`config.mk`:
```
export PLATFORM = ihp-sg13g2
export DESIGN_NAME = square_load_sequencer
export DESIGN_NICKNAME = d
export VERILOG_FILES = /design/src/rtl/square_load_sequencer.sv
export SDC_FILE = /design/constraint.sdc
export NUM_CORES = 1
export LEC_CHECK = 0
export ABC_AREA = 1
export BUFFER_PORTS_ARGS = -buffer_cell sg13g2_buf_2
export CAP_MARGIN = 20
export CORE_UTILIZATION = 40
export CTS_CLUSTER_DIAMETER = 30
export DETAILED_ROUTE_END_ITERATION = 12
export PLACE_DENSITY = 0.63
export SKIP_LAST_GASP = 1
export SYNTH_ARGS = -nofsm -noshare
export SYNTH_HDL_FRONTEND = slang
export SYNTH_HIERARCHICAL = 1
export SYNTH_SLANG_ARGS = --single-unit
```
`constraint.sdc`:
```
create_clock -name clk -period 5.7 [get_ports clk]
set_input_delay 1.425 -clock clk [delete_from_list [all_inputs] [get_ports clk]]
set_output_delay 1.425 -clock clk [all_outputs]
set_load 0.1 [all_outputs]
```
`src/rtl/square_load_sequencer.sv`:
```
// square_load_sequencer
// Feeds the WIDTH partial-product rows of A*A into a serial-load bank,
// MSB-first, one bit per row per cycle. It then waits out the compressor
// latency, captures the compressor outputs, and hands the result to the
// consumer through a valid/ready handshake.
`timescale 1ns/1ps

// One row lane. This is the registered serial bit for row k.
// Row k is A when A[k]=1 and zero otherwise. On each step the lane emits
// A[k] & (current column bit of A).
module square_load_lane (
    input  logic clk,
    input  logic rst_n,
    input  logic upd,      // load next bit
    input  logic clr,      // force the bit low (end of load)
    input  logic row_bit,  // A[k]
    input  logic col_bit,  // A[WIDTH-1-c] for the bit being presented
    output logic bit_q
);
    // Registered so that the bank sees a glitch-free serial input
    always_ff @(posedge clk or negedge rst_n) begin
        if (!rst_n)   bit_q <= 1'b0;
        else if (clr) bit_q <= 1'b0;
        else if (upd) bit_q <= row_bit & col_bit;
    end
endmodule

module square_load_sequencer #(
    parameter int WIDTH    = 24,
    parameter int OUT_W    = 29,
    parameter int COMP_LAT = 0
) (
    input  logic             clk,
    input  logic             rst_n,
    input  logic             in_valid,
    output logic             in_ready,
    input  logic [WIDTH-1:0] in_a,
    output logic             sh_en,
    output logic [WIDTH-1:0] sh_bits,
    input  logic [OUT_W-1:0] cmp_dst,
    output logic             out_valid,
    input  logic             out_ready,
    output logic [OUT_W-1:0] out_data,
    output logic             busy
);
    localparam int CW = $clog2(WIDTH);
    localparam int SW = (COMP_LAT > 0) ? $clog2(COMP_LAT + 1) : 1;
    localparam logic [CW-1:0] C_LAST = CW'(WIDTH - 1);
    localparam logic [SW-1:0] S_LAST = SW'(COMP_LAT);

    typedef enum logic [1:0] {IDLE, LOAD, SETTLE, DONE} state_t;

    state_t           state;
    logic [WIDTH-1:0] a_q;     // operand, selects which rows are live
    logic [WIDTH-1:0] col_q;   // operand shifted left once per LOAD edge; MSB = current column
    logic [CW-1:0]    c;       // bit counter inside LOAD
    logic [SW-1:0]    s;       // settle counter

    logic             accept;
    logic             lane_upd;
    logic             lane_clr;
    logic [WIDTH-1:0] row_src;
    logic             col_bit;

    // Next serial bit. The accept edge computes column 0 straight from
    // in_a, because a_q is not loaded yet. Later edges compute the next
    // column from the shifted copy.
    always_comb begin
        accept   = (state == IDLE) && in_valid;
        lane_clr = (state == LOAD) && (c == C_LAST);
        lane_upd = accept || ((state == LOAD) && (c != C_LAST));
        row_src  = accept ? in_a : a_q;
        col_bit  = accept ? in_a[WIDTH-1] : col_q[WIDTH-2];
    end

    genvar gk;
    generate
        for (gk = 0; gk < WIDTH; gk++) begin : g_lane
            square_load_lane u_lane (
                .clk     (clk),
                .rst_n   (rst_n),
                .upd     (lane_upd),
                .clr     (lane_clr),
                .row_bit (row_src[gk]),
                .col_bit (col_bit),
                .bit_q   (sh_bits[gk])
            );
        end
    endgenerate

    // Sequencer FSM with registered handshake and control outputs
    always_ff @(posedge clk or negedge rst_n) begin
        if (!rst_n) begin
            state     <= IDLE;
            a_q       <= '0;
            col_q     <= '0;
            c         <= '0;
            s         <= '0;
            in_ready  <= 1'b1;
            sh_en     <= 1'b0;
            out_valid <= 1'b0;
            out_data  <= '0;
            busy      <= 1'b0;
        end else begin
            case (state)
                IDLE: begin
                    if (in_valid) begin
                        a_q      <= in_a;
                        col_q    <= in_a;
                        c        <= '0;
                        sh_en    <= 1'b1;
                        in_ready <= 1'b0;
                        busy     <= 1'b1;
                        state    <= LOAD;
                    end
                end
                LOAD: begin
                    col_q <= {col_q[WIDTH-2:0], 1'b0};
                    if (c == C_LAST) begin
                        // The last shift happens on this edge, so the bank is complete after it
                        sh_en <= 1'b0;
                        s     <= '0;
                        state <= SETTLE;
                    end else begin
                        c <= c + 1'b1;
                    end
                end
                SETTLE: begin
                    if (s == S_LAST) begin
                        out_data  <= cmp_dst;
                        out_valid <= 1'b1;
                        state     <= DONE;
                    end else begin
                        s <= s + 1'b1;
                    end
                end
                DONE: begin
                    // out_data intentionally keeps its value after the handoff
                    if (out_ready) begin
                        out_valid <= 1'b0;
                        in_ready  <= 1'b1;
                        busy      <= 1'b0;
                        state     <= IDLE;
                    end
                end
                default: state <= IDLE;
            endcase
        end
    end
endmodule

```
==> results.sh, run 1 <==
export IMPL_p_switching_w=0.00163
export IMPL_area_delta_synth_final_pct=19.1
export IMPL_placed_cells=650
export IMPL_grt_max_degree=17
export IMPL_most_common_layout_cells="buf_2, dfrbpq_1, nand2_2, mux2_1"
export IMPL_combPwrFrac_pct=43.3
export IMPL_cts_resized=0
export IMPL_powerDensity_nw_per_um2=361
export IMPL_dr_wl_metal4_um=150
export IMPL_core_sq_um=23500
export IMPL_clk_latency_ns=0.31
export IMPL_finalCriticalPeriod_ns=2.57
export IMPL_wl_metal2_um=8790
export IMPL_die_area_sq_um=36500
export IMPL_hold_path_class="flop to flop"
export IMPL_drv_fanout=1
export IMPL_dpl_cell_area_sq_um=10900
export IMPL_diodes=0
export IMPL_cts_root_buffer="buf_8"
export IMPL_finalSetupTns_ns=0
export IMPL_antenna_left=0
export IMPL_required_ns=5.89
export IMPL_p_int_w=0.00257
export IMPL_syn_num_nets=563
export IMPL_max_freq_ghz=0.390
export IMPL_period_share_pct=45.0
export IMPL_cts_buffers_inserted=17
export IMPL_grt_overflow=0
export IMPL_tightest_slew_ns=0.412
export IMPL_postCtsSetupBuffers=0
export IMPL_gp_congestion=0.561
export IMPL_slew_viol_final=0
export IMPL_status="complete, but fails checks"
export IMPL_post_route_drc_count=0
export IMPL_design_area_sq_um=11600
export IMPL_r2r_setup_slack_ns=3.99
export IMPL_finalSetupViolCount=0
export IMPL_whs_path_depth=2
export IMPL_rr_startpoint="state[1]"
export IMPL_port_buffers=113
export IMPL_final_common_cell="buf_2"
export IMPL_critPathArrivalTime_ns=2.75
export IMPL_fp_dieW_um=191
export IMPL_start_util_pct=41.5
export IMPL_htreeDepth=4
export IMPL_crit_fanout=8
export IMPL_clock_sinks=111
export IMPL_relSlewSlack_pct=83.6
export IMPL_drtPass1Iterations=4
export IMPL_seq_power_share_pct=41.4
export IMPL_synth_cells=506
export IMPL_ys_warnings_count=27
export IMPL_cp_end_kind="flop"
export IMPL_vias=3593
export IMPL_switching_share_pct=38.7
export IMPL_antenna_found_initial=0
export IMPL_peakVddDrop_uv=5900
export IMPL_cap_viol_max_count=0
export IMPL_clockBufferDepth=2
export IMPL_reg2reg_depth=8
export IMPL_min_from="out_valid"
export IMPL_n_tap_cell=0
export IMPL_rsz0062_at_grt="false"
export IMPL_drt_iter0_drc=134
export IMPL_drt_vias_per_instance=5.38
export IMPL_final_util_pct=49.4
export IMPL_ys_types=21
export IMPL_violations="fanout limit"
export IMPL_die_height_um=191
export IMPL_nets=726
export IMPL_cts_hold_buf=0
export IMPL_layout_cells_non_filler=668
export IMPL_wl_um=16900
export IMPL_r2r_end="g_lane[5].u_lane/bit_q"
export IMPL_p_leak_nw=831
export IMPL_hpwlAfterDp_um=13300
export IMPL_clkTransAtPathRegs_ns=0.03
export IMPL_grt_first_pass_wirelength_um=26800
export IMPL_track_usage_pct=6.51
export IMPL_final_layout_size_suffix_gt1_share_pct=42.5
export IMPL_syn_avg_cell_area_sq_um=19.3
export IMPL_seq_area_frac_synth_pct=55.7
export IMPL_clockPowerShare_pct=15.3
export IMPL_start_kind="input port"
export IMPL_cts_tree="built"
export IMPL_ios=114
export IMPL_worst_clock_skew_ns=0.00715
export IMPL_rows=40
export IMPL_synth_seq_cells=111
export IMPL_final_hold_violation_count=0
export IMPL_drt_wirelength_per_cell_um=25.3
export IMPL_netlist_area_sq_um=9760
export IMPL_grt_pass1_vias=4052
export IMPL_crit_type="input port to flop"
export IMPL_n_fill_cell=1343
export IMPL_wl_metal3_um=8000
export IMPL_whs_endpoint="out_valid"
==> layout make-up <==
class / instances / area (sq um) / area share (%)
Clock buffer: 17 / 749 / 6.45
Multi-Input combinational cell: 293 / 3320 / 28.6
Inverter: 85 / 726 / 6.25
Clock inverter: 1 / 5.44 / 0.0469
Timing Repair Buffer: 161 / 1370 / 11.8
Sequential cell: 111 / 5440 / 46.8
==> kinds of logic (layout without fill, tap and decap cells) <==
logic type | count (synthesis) | in the layout | share of synthesized area, %
simple gates | 162 | 162 | 15.8
mux | 51 | 51 | 9.48
buf+inv | 102 | 264 | 10.2
compound gates | 80 | 80 | 8.82
flops | 111 | 111 | 55.7
==> worst max-delay path, stage by stage <==
cell and delay [ns]:
buf_2 0.07, nand2_2 0.05, inv_1 0.10, o21ai_1 0.37
buf_1 0.27, buf_1 0.29, a21oi_2 0.11, nor2_2 0.07
==> per-stage QoR <==
stage / total power [W] / hold WS [ns] / worst slack (ns)
after floorplan: 0.00331 / 0.279 / 2.72
after global placement: 0.00355 / 0.285 / 2.77
after detailed placement: 0.00359 / 0.289 / 2.78
after CTS: 0.00424 / 0.299 / 3.10
after global routing: 0.00441 / 0.318 / 3.00
final: 0.00420 / 0.297 / 3.13
==> worst max path at each step <==
| stage | start | to | slack [ns] | cells after the start |
|---|---|---|---|---|
| detailed placement | in_valid | g_lane[5].u_lane/bit_q | 2.78 | 8 |
| floorplan | in_valid | g_lane[0].u_lane/bit_q | 2.72 | 5 |
| CTS | in_valid | g_lane[5].u_lane/bit_q | 3.10 | 8 |
| finish | in_valid | g_lane[5].u_lane/bit_q | 3.13 | 8 |
| global placement | in_valid | g_lane[11].u_lane/bit_q | 2.77 | 8 |
| global route | in_valid | g_lane[12].u_lane/bit_q | 3.00 | 8 |
==> cells in the mapped netlist, drive strengths merged <==
cell type | number | area, sq um
mux2 | 51 | 925
nor3 | 2 | 25.4
buf | 17 | 269
a21o | 1 | 12.7
inv | 85 | 726
nand2 | 73 | 722
o21ai | 31 | 281
dfrbpq | 111 | 5440
nand3 | 9 | 81.6
a21oi | 48 | 566
nor2b | 2 | 18.1
nor2 | 53 | 483
nand2b | 23 | 209
==> per-layer routing <==
metal | share of wire (%) | vias up | track usage, %
Metal1 | - | 2013 | -
Metal5 | 0 | - | 0
Metal2 | 52 | 1561 | 15.3
Metal3 | 47 | 19 | 11.1
Metal4 | 0.89 | 0 | 0
==> flip-flops by register name (all words and copies together), names as in the netlist <==
signal               flops
c                        5
sh_en                    1
busy                     1
out_valid                1
state                    2
a_q                     24
g_lane.u_lane/bit_q     24
out_data                29
in_ready                 1
col_q                   23
==> power groups by stage <==
stage	Combinational (W)	Sequential (W)	Clock, W
after floorplan	0.000923	0.00238	0
after global placement	0.00181	0.00174	0
after detailed placement	0.00184	0.00175	0
after CTS	0.00184	0.00174	0.000651
after global routing	0.00196	0.00177	0.000682
final	0.00182	0.00174	0.000640
No activity file was read; power rests on OpenSTA's default activity.
==> run 2: changes to the inputs <==
- ABC_AREA: 1 -> 0
- PLACE_DENSITY: 0.63 -> 0.67
- clock period: 5.7 -> 2.3 ns (I/O delays scaled with it)
==> run 2 against run 1 <==
  * The flow still finishes with violations (fanout limit)
  * Clock-buffer cell count is the same
  * Synthesized cell count decreased by 32%
  * Hold slack gained 0.0015 ns
  * Total power up 120%
  * Sequential power increased by 140%
  * Area after synthesis down 12%
  * First-iteration DRC count decreased by 32%
  * Die area shrank 9.6%
  * Clock skew is 0.00054 ns higher
  * Critical path type unchanged
==> results.sh, run 2 <==
export IMPL_status="complete, but fails checks"
export IMPL_violations="fanout limit"
export IMPL_final_layout_size_suffix_gt1_share_pct=27.0
export IMPL_cts_tree="built"
export IMPL_hpwlAfterDp_um=12000
export IMPL_grt_pass1_vias=3566
export IMPL_n_tap_cell=0
export IMPL_whs_path_depth=2
export IMPL_synth_ff_type="dfrbpq_1"
export IMPL_drtPass1Iterations=4
export IMPL_syn_avg_cell_area_sq_um=24.9
export IMPL_synth_top_cell_by_area="dfrbpq_1"
export IMPL_gp_congestion=0.549
export IMPL_diodes=0
export IMPL_clock_sinks=111
export IMPL_grt_overflow=0
export IMPL_p_leak_nw=743
export IMPL_rows=38
export IMPL_antenna_left=0
export IMPL_power_w=0.00928
export IMPL_area_delta_synth_final_pct=21.5
export IMPL_synth_cells=346
export IMPL_wl_um=15300
export IMPL_crit_fanout=8
export IMPL_cts_buffers_inserted=17
export IMPL_post_route_drc_count=0
export IMPL_finalSetupViolCount=0
export IMPL_grt_max_degree=17
export IMPL_postCtsSetupBuffers=0
export IMPL_required_ns=2.46
export IMPL_drt_iter0_drc=91
export IMPL_core_sq_um=21000
export IMPL_syn_num_nets=403
export IMPL_htreeDepth=4
export IMPL_tightest_slew_ns=0.347
export IMPL_reg_largest_list="out_data: 29 flops, a_q: 24 flops, g_lane.u_lane/bit_q: 24 flops"
export IMPL_dpl_cell_area_sq_um=9720
export IMPL_worst_clock_skew_ns=0.00769
export IMPL_start_kind="input port"
export IMPL_drt_vias_per_instance=6.07
export IMPL_synth_top_area_share_pct=63.1
export IMPL_r2r_setup_slack_ns=0.78
export IMPL_drv_fanout=1
export IMPL_netlist_area_sq_um=8620
export IMPL_die_height_um=182
export IMPL_min_from="busy"
export IMPL_largest_reg_flops=29
export IMPL_vias=3106
export IMPL_crit_type="input port to flop"
export IMPL_powerDensity_nw_per_um2=886
export IMPL_start_util_pct=41.0
export IMPL_slew_viol_final=0
export IMPL_critPathArrivalTime_ns=1.70
export IMPL_clkTransAtPathRegs_ns=0.03
export IMPL_final_hold_violation_count=0
export IMPL_most_common_layout_cells="buf_2, dfrbpq_1, mux2_1, buf_1, a21oi_1"
export IMPL_ys_types=24
export IMPL_peakVddDrop_uv=6090
export IMPL_rr_startpoint="state[1]"
export IMPL_largest_register="out_data"
export IMPL_drt_wirelength_per_cell_um=29.9
export IMPL_antenna_found_initial=0
export IMPL_cp_end_kind="flop"
export IMPL_final_common_cell="buf_2"
export IMPL_ys_warnings_count=27
export IMPL_n_fill_cell=1122
export IMPL_fp_dieW_um=182
export IMPL_max_freq_ghz=0.647
export IMPL_seq_area_frac_synth_pct=63.1
export IMPL_synthTopCellsByCount="dfrbpq_1, mux2_1, a21oi_1"
export IMPL_regArea_sq_um=5440
export IMPL_synth_seq_cells=111
export IMPL_finalSetupTns_ns=0
export IMPL_design_area_sq_um=10500
export IMPL_rsz0062_at_grt="false"
export IMPL_track_usage_pct=6.42
export IMPL_synth_most_common_cell="dfrbpq_1"
export IMPL_cts_root_buffer="buf_8"
export IMPL_cts_resized=0
export IMPL_clk_latency_ns=0.29
export IMPL_finalCriticalPeriod_ns=1.54
export IMPL_clockBufferDepth=2
export IMPL_cap_viol_max_count=0
export IMPL_cts_hold_buf=0
export IMPL_ios=114
export IMPL_multiInputGateArea_sq_um=2870
export IMPL_reg2reg_depth=6
export IMPL_die_area_sq_um=33100
export IMPL_port_buffers=113
export IMPL_nets=570
export IMPL_grt_first_pass_wirelength_um=24300
export IMPL_synth_top_cells_by_area="dfrbpq_1, mux2_1, a21oi_1"
export IMPL_wl_metal2_um=7660
export IMPL_dr_wl_metal4_um=176
export IMPL_whs_endpoint="busy"
export IMPL_hold_path_class="flop to flop"
export IMPL_whs_ns=0.299
export IMPL_r2r_end="g_lane[19].u_lane/bit_q"
export IMPL_relSlewSlack_pct=86.1
export IMPL_wl_metal3_um=7490
export IMPL_period_share_pct=67.2
run 2: cell count changes after synthesis, sizes merged, moves of 5 or more:
cell,delta
o21ai,-23
buf,-5
mux2,+48
nor2,-45
nand3,+16
nand2,-64
inv,-78
a21oi,-20
run 2: metal layers:
layer | share of wire (%) | up-vias | global-route usage, %
Metal1 | - | 1653 | -
Metal3 | 49 | 36 | 11.2
Metal2 | 50 | 1415 | 14.9
Metal5 | 0.046 | - | 0
Metal4 | 1.1 | 2 | 0
run 2: kinds of logic after synthesis:
family | after synthesis | share of synthesized area, %
flops | 111 | 63.1
mux | 99 | 20.8
simple gates | 77 | 8.06
compound gates | 40 | 4.40
buf+inv | 19 | 3.62
run 2: critical path, cell delays in order:
cell and delay, ns:
buf_2 0.06, nor2b_2 0.16, and2_1 0.26, buf_1 0.30
mux2_1 0.18, nand3_1 0.09, a21oi_1 0.09
run 2: cell type report:
cell class | instances | area share, %
Clock buffer | 17 | 7.16
Sequential cell | 111 | 51.9
Clock inverter | 1 | 0.0520
Multi-Input combinational cell | 216 | 27.4
Timing Repair Buffer | 160 | 13.1
Inverter | 7 | 0.364
run 2: worst max-delay path by stage:
| stage | startpoint | to | slack (ns) | depth (start not counted) |
|---|---|---|---|---|
| 2_1_floorplan | in_valid | g_lane[0].u_lane/bit_q | 0.62 | 5 |
| 3_3_place_gp | in_valid | g_lane[7].u_lane/bit_q | 0.51 | 7 |
| 3_5_place_dp | in_valid | g_lane[5].u_lane/bit_q | 0.48 | 7 |
| 4_1_cts | in_valid | g_lane[18].u_lane/bit_q | 0.76 | 7 |
| 5_1_grt | in_valid | g_lane[19].u_lane/bit_q | 0.63 | 7 |
| 6_report | in_valid | g_lane[18].u_lane/bit_q | 0.76 | 7 |
run 2: stage by stage:
stage | util (%) | instances | worst slack (ns)
after floorplan | - | 346 | 0.618
after global placement | 46.2 | 494 | 0.511
after detailed placement | 46.2 | 494 | 0.478
after CTS | 49.8 | 512 | 0.762
after global routing | 49.8 | 512 | 0.634
final | 49.8 | 512 | 0.755
run 2: report_power, final:
group | switching, W | total, W | internal [W]
clock network | 0.000518 | 0.00156 | 0.00104
registers | 0.000270 | 0.00414 | 0.00387
logic | 0.00224 | 0.00358 | 0.00133
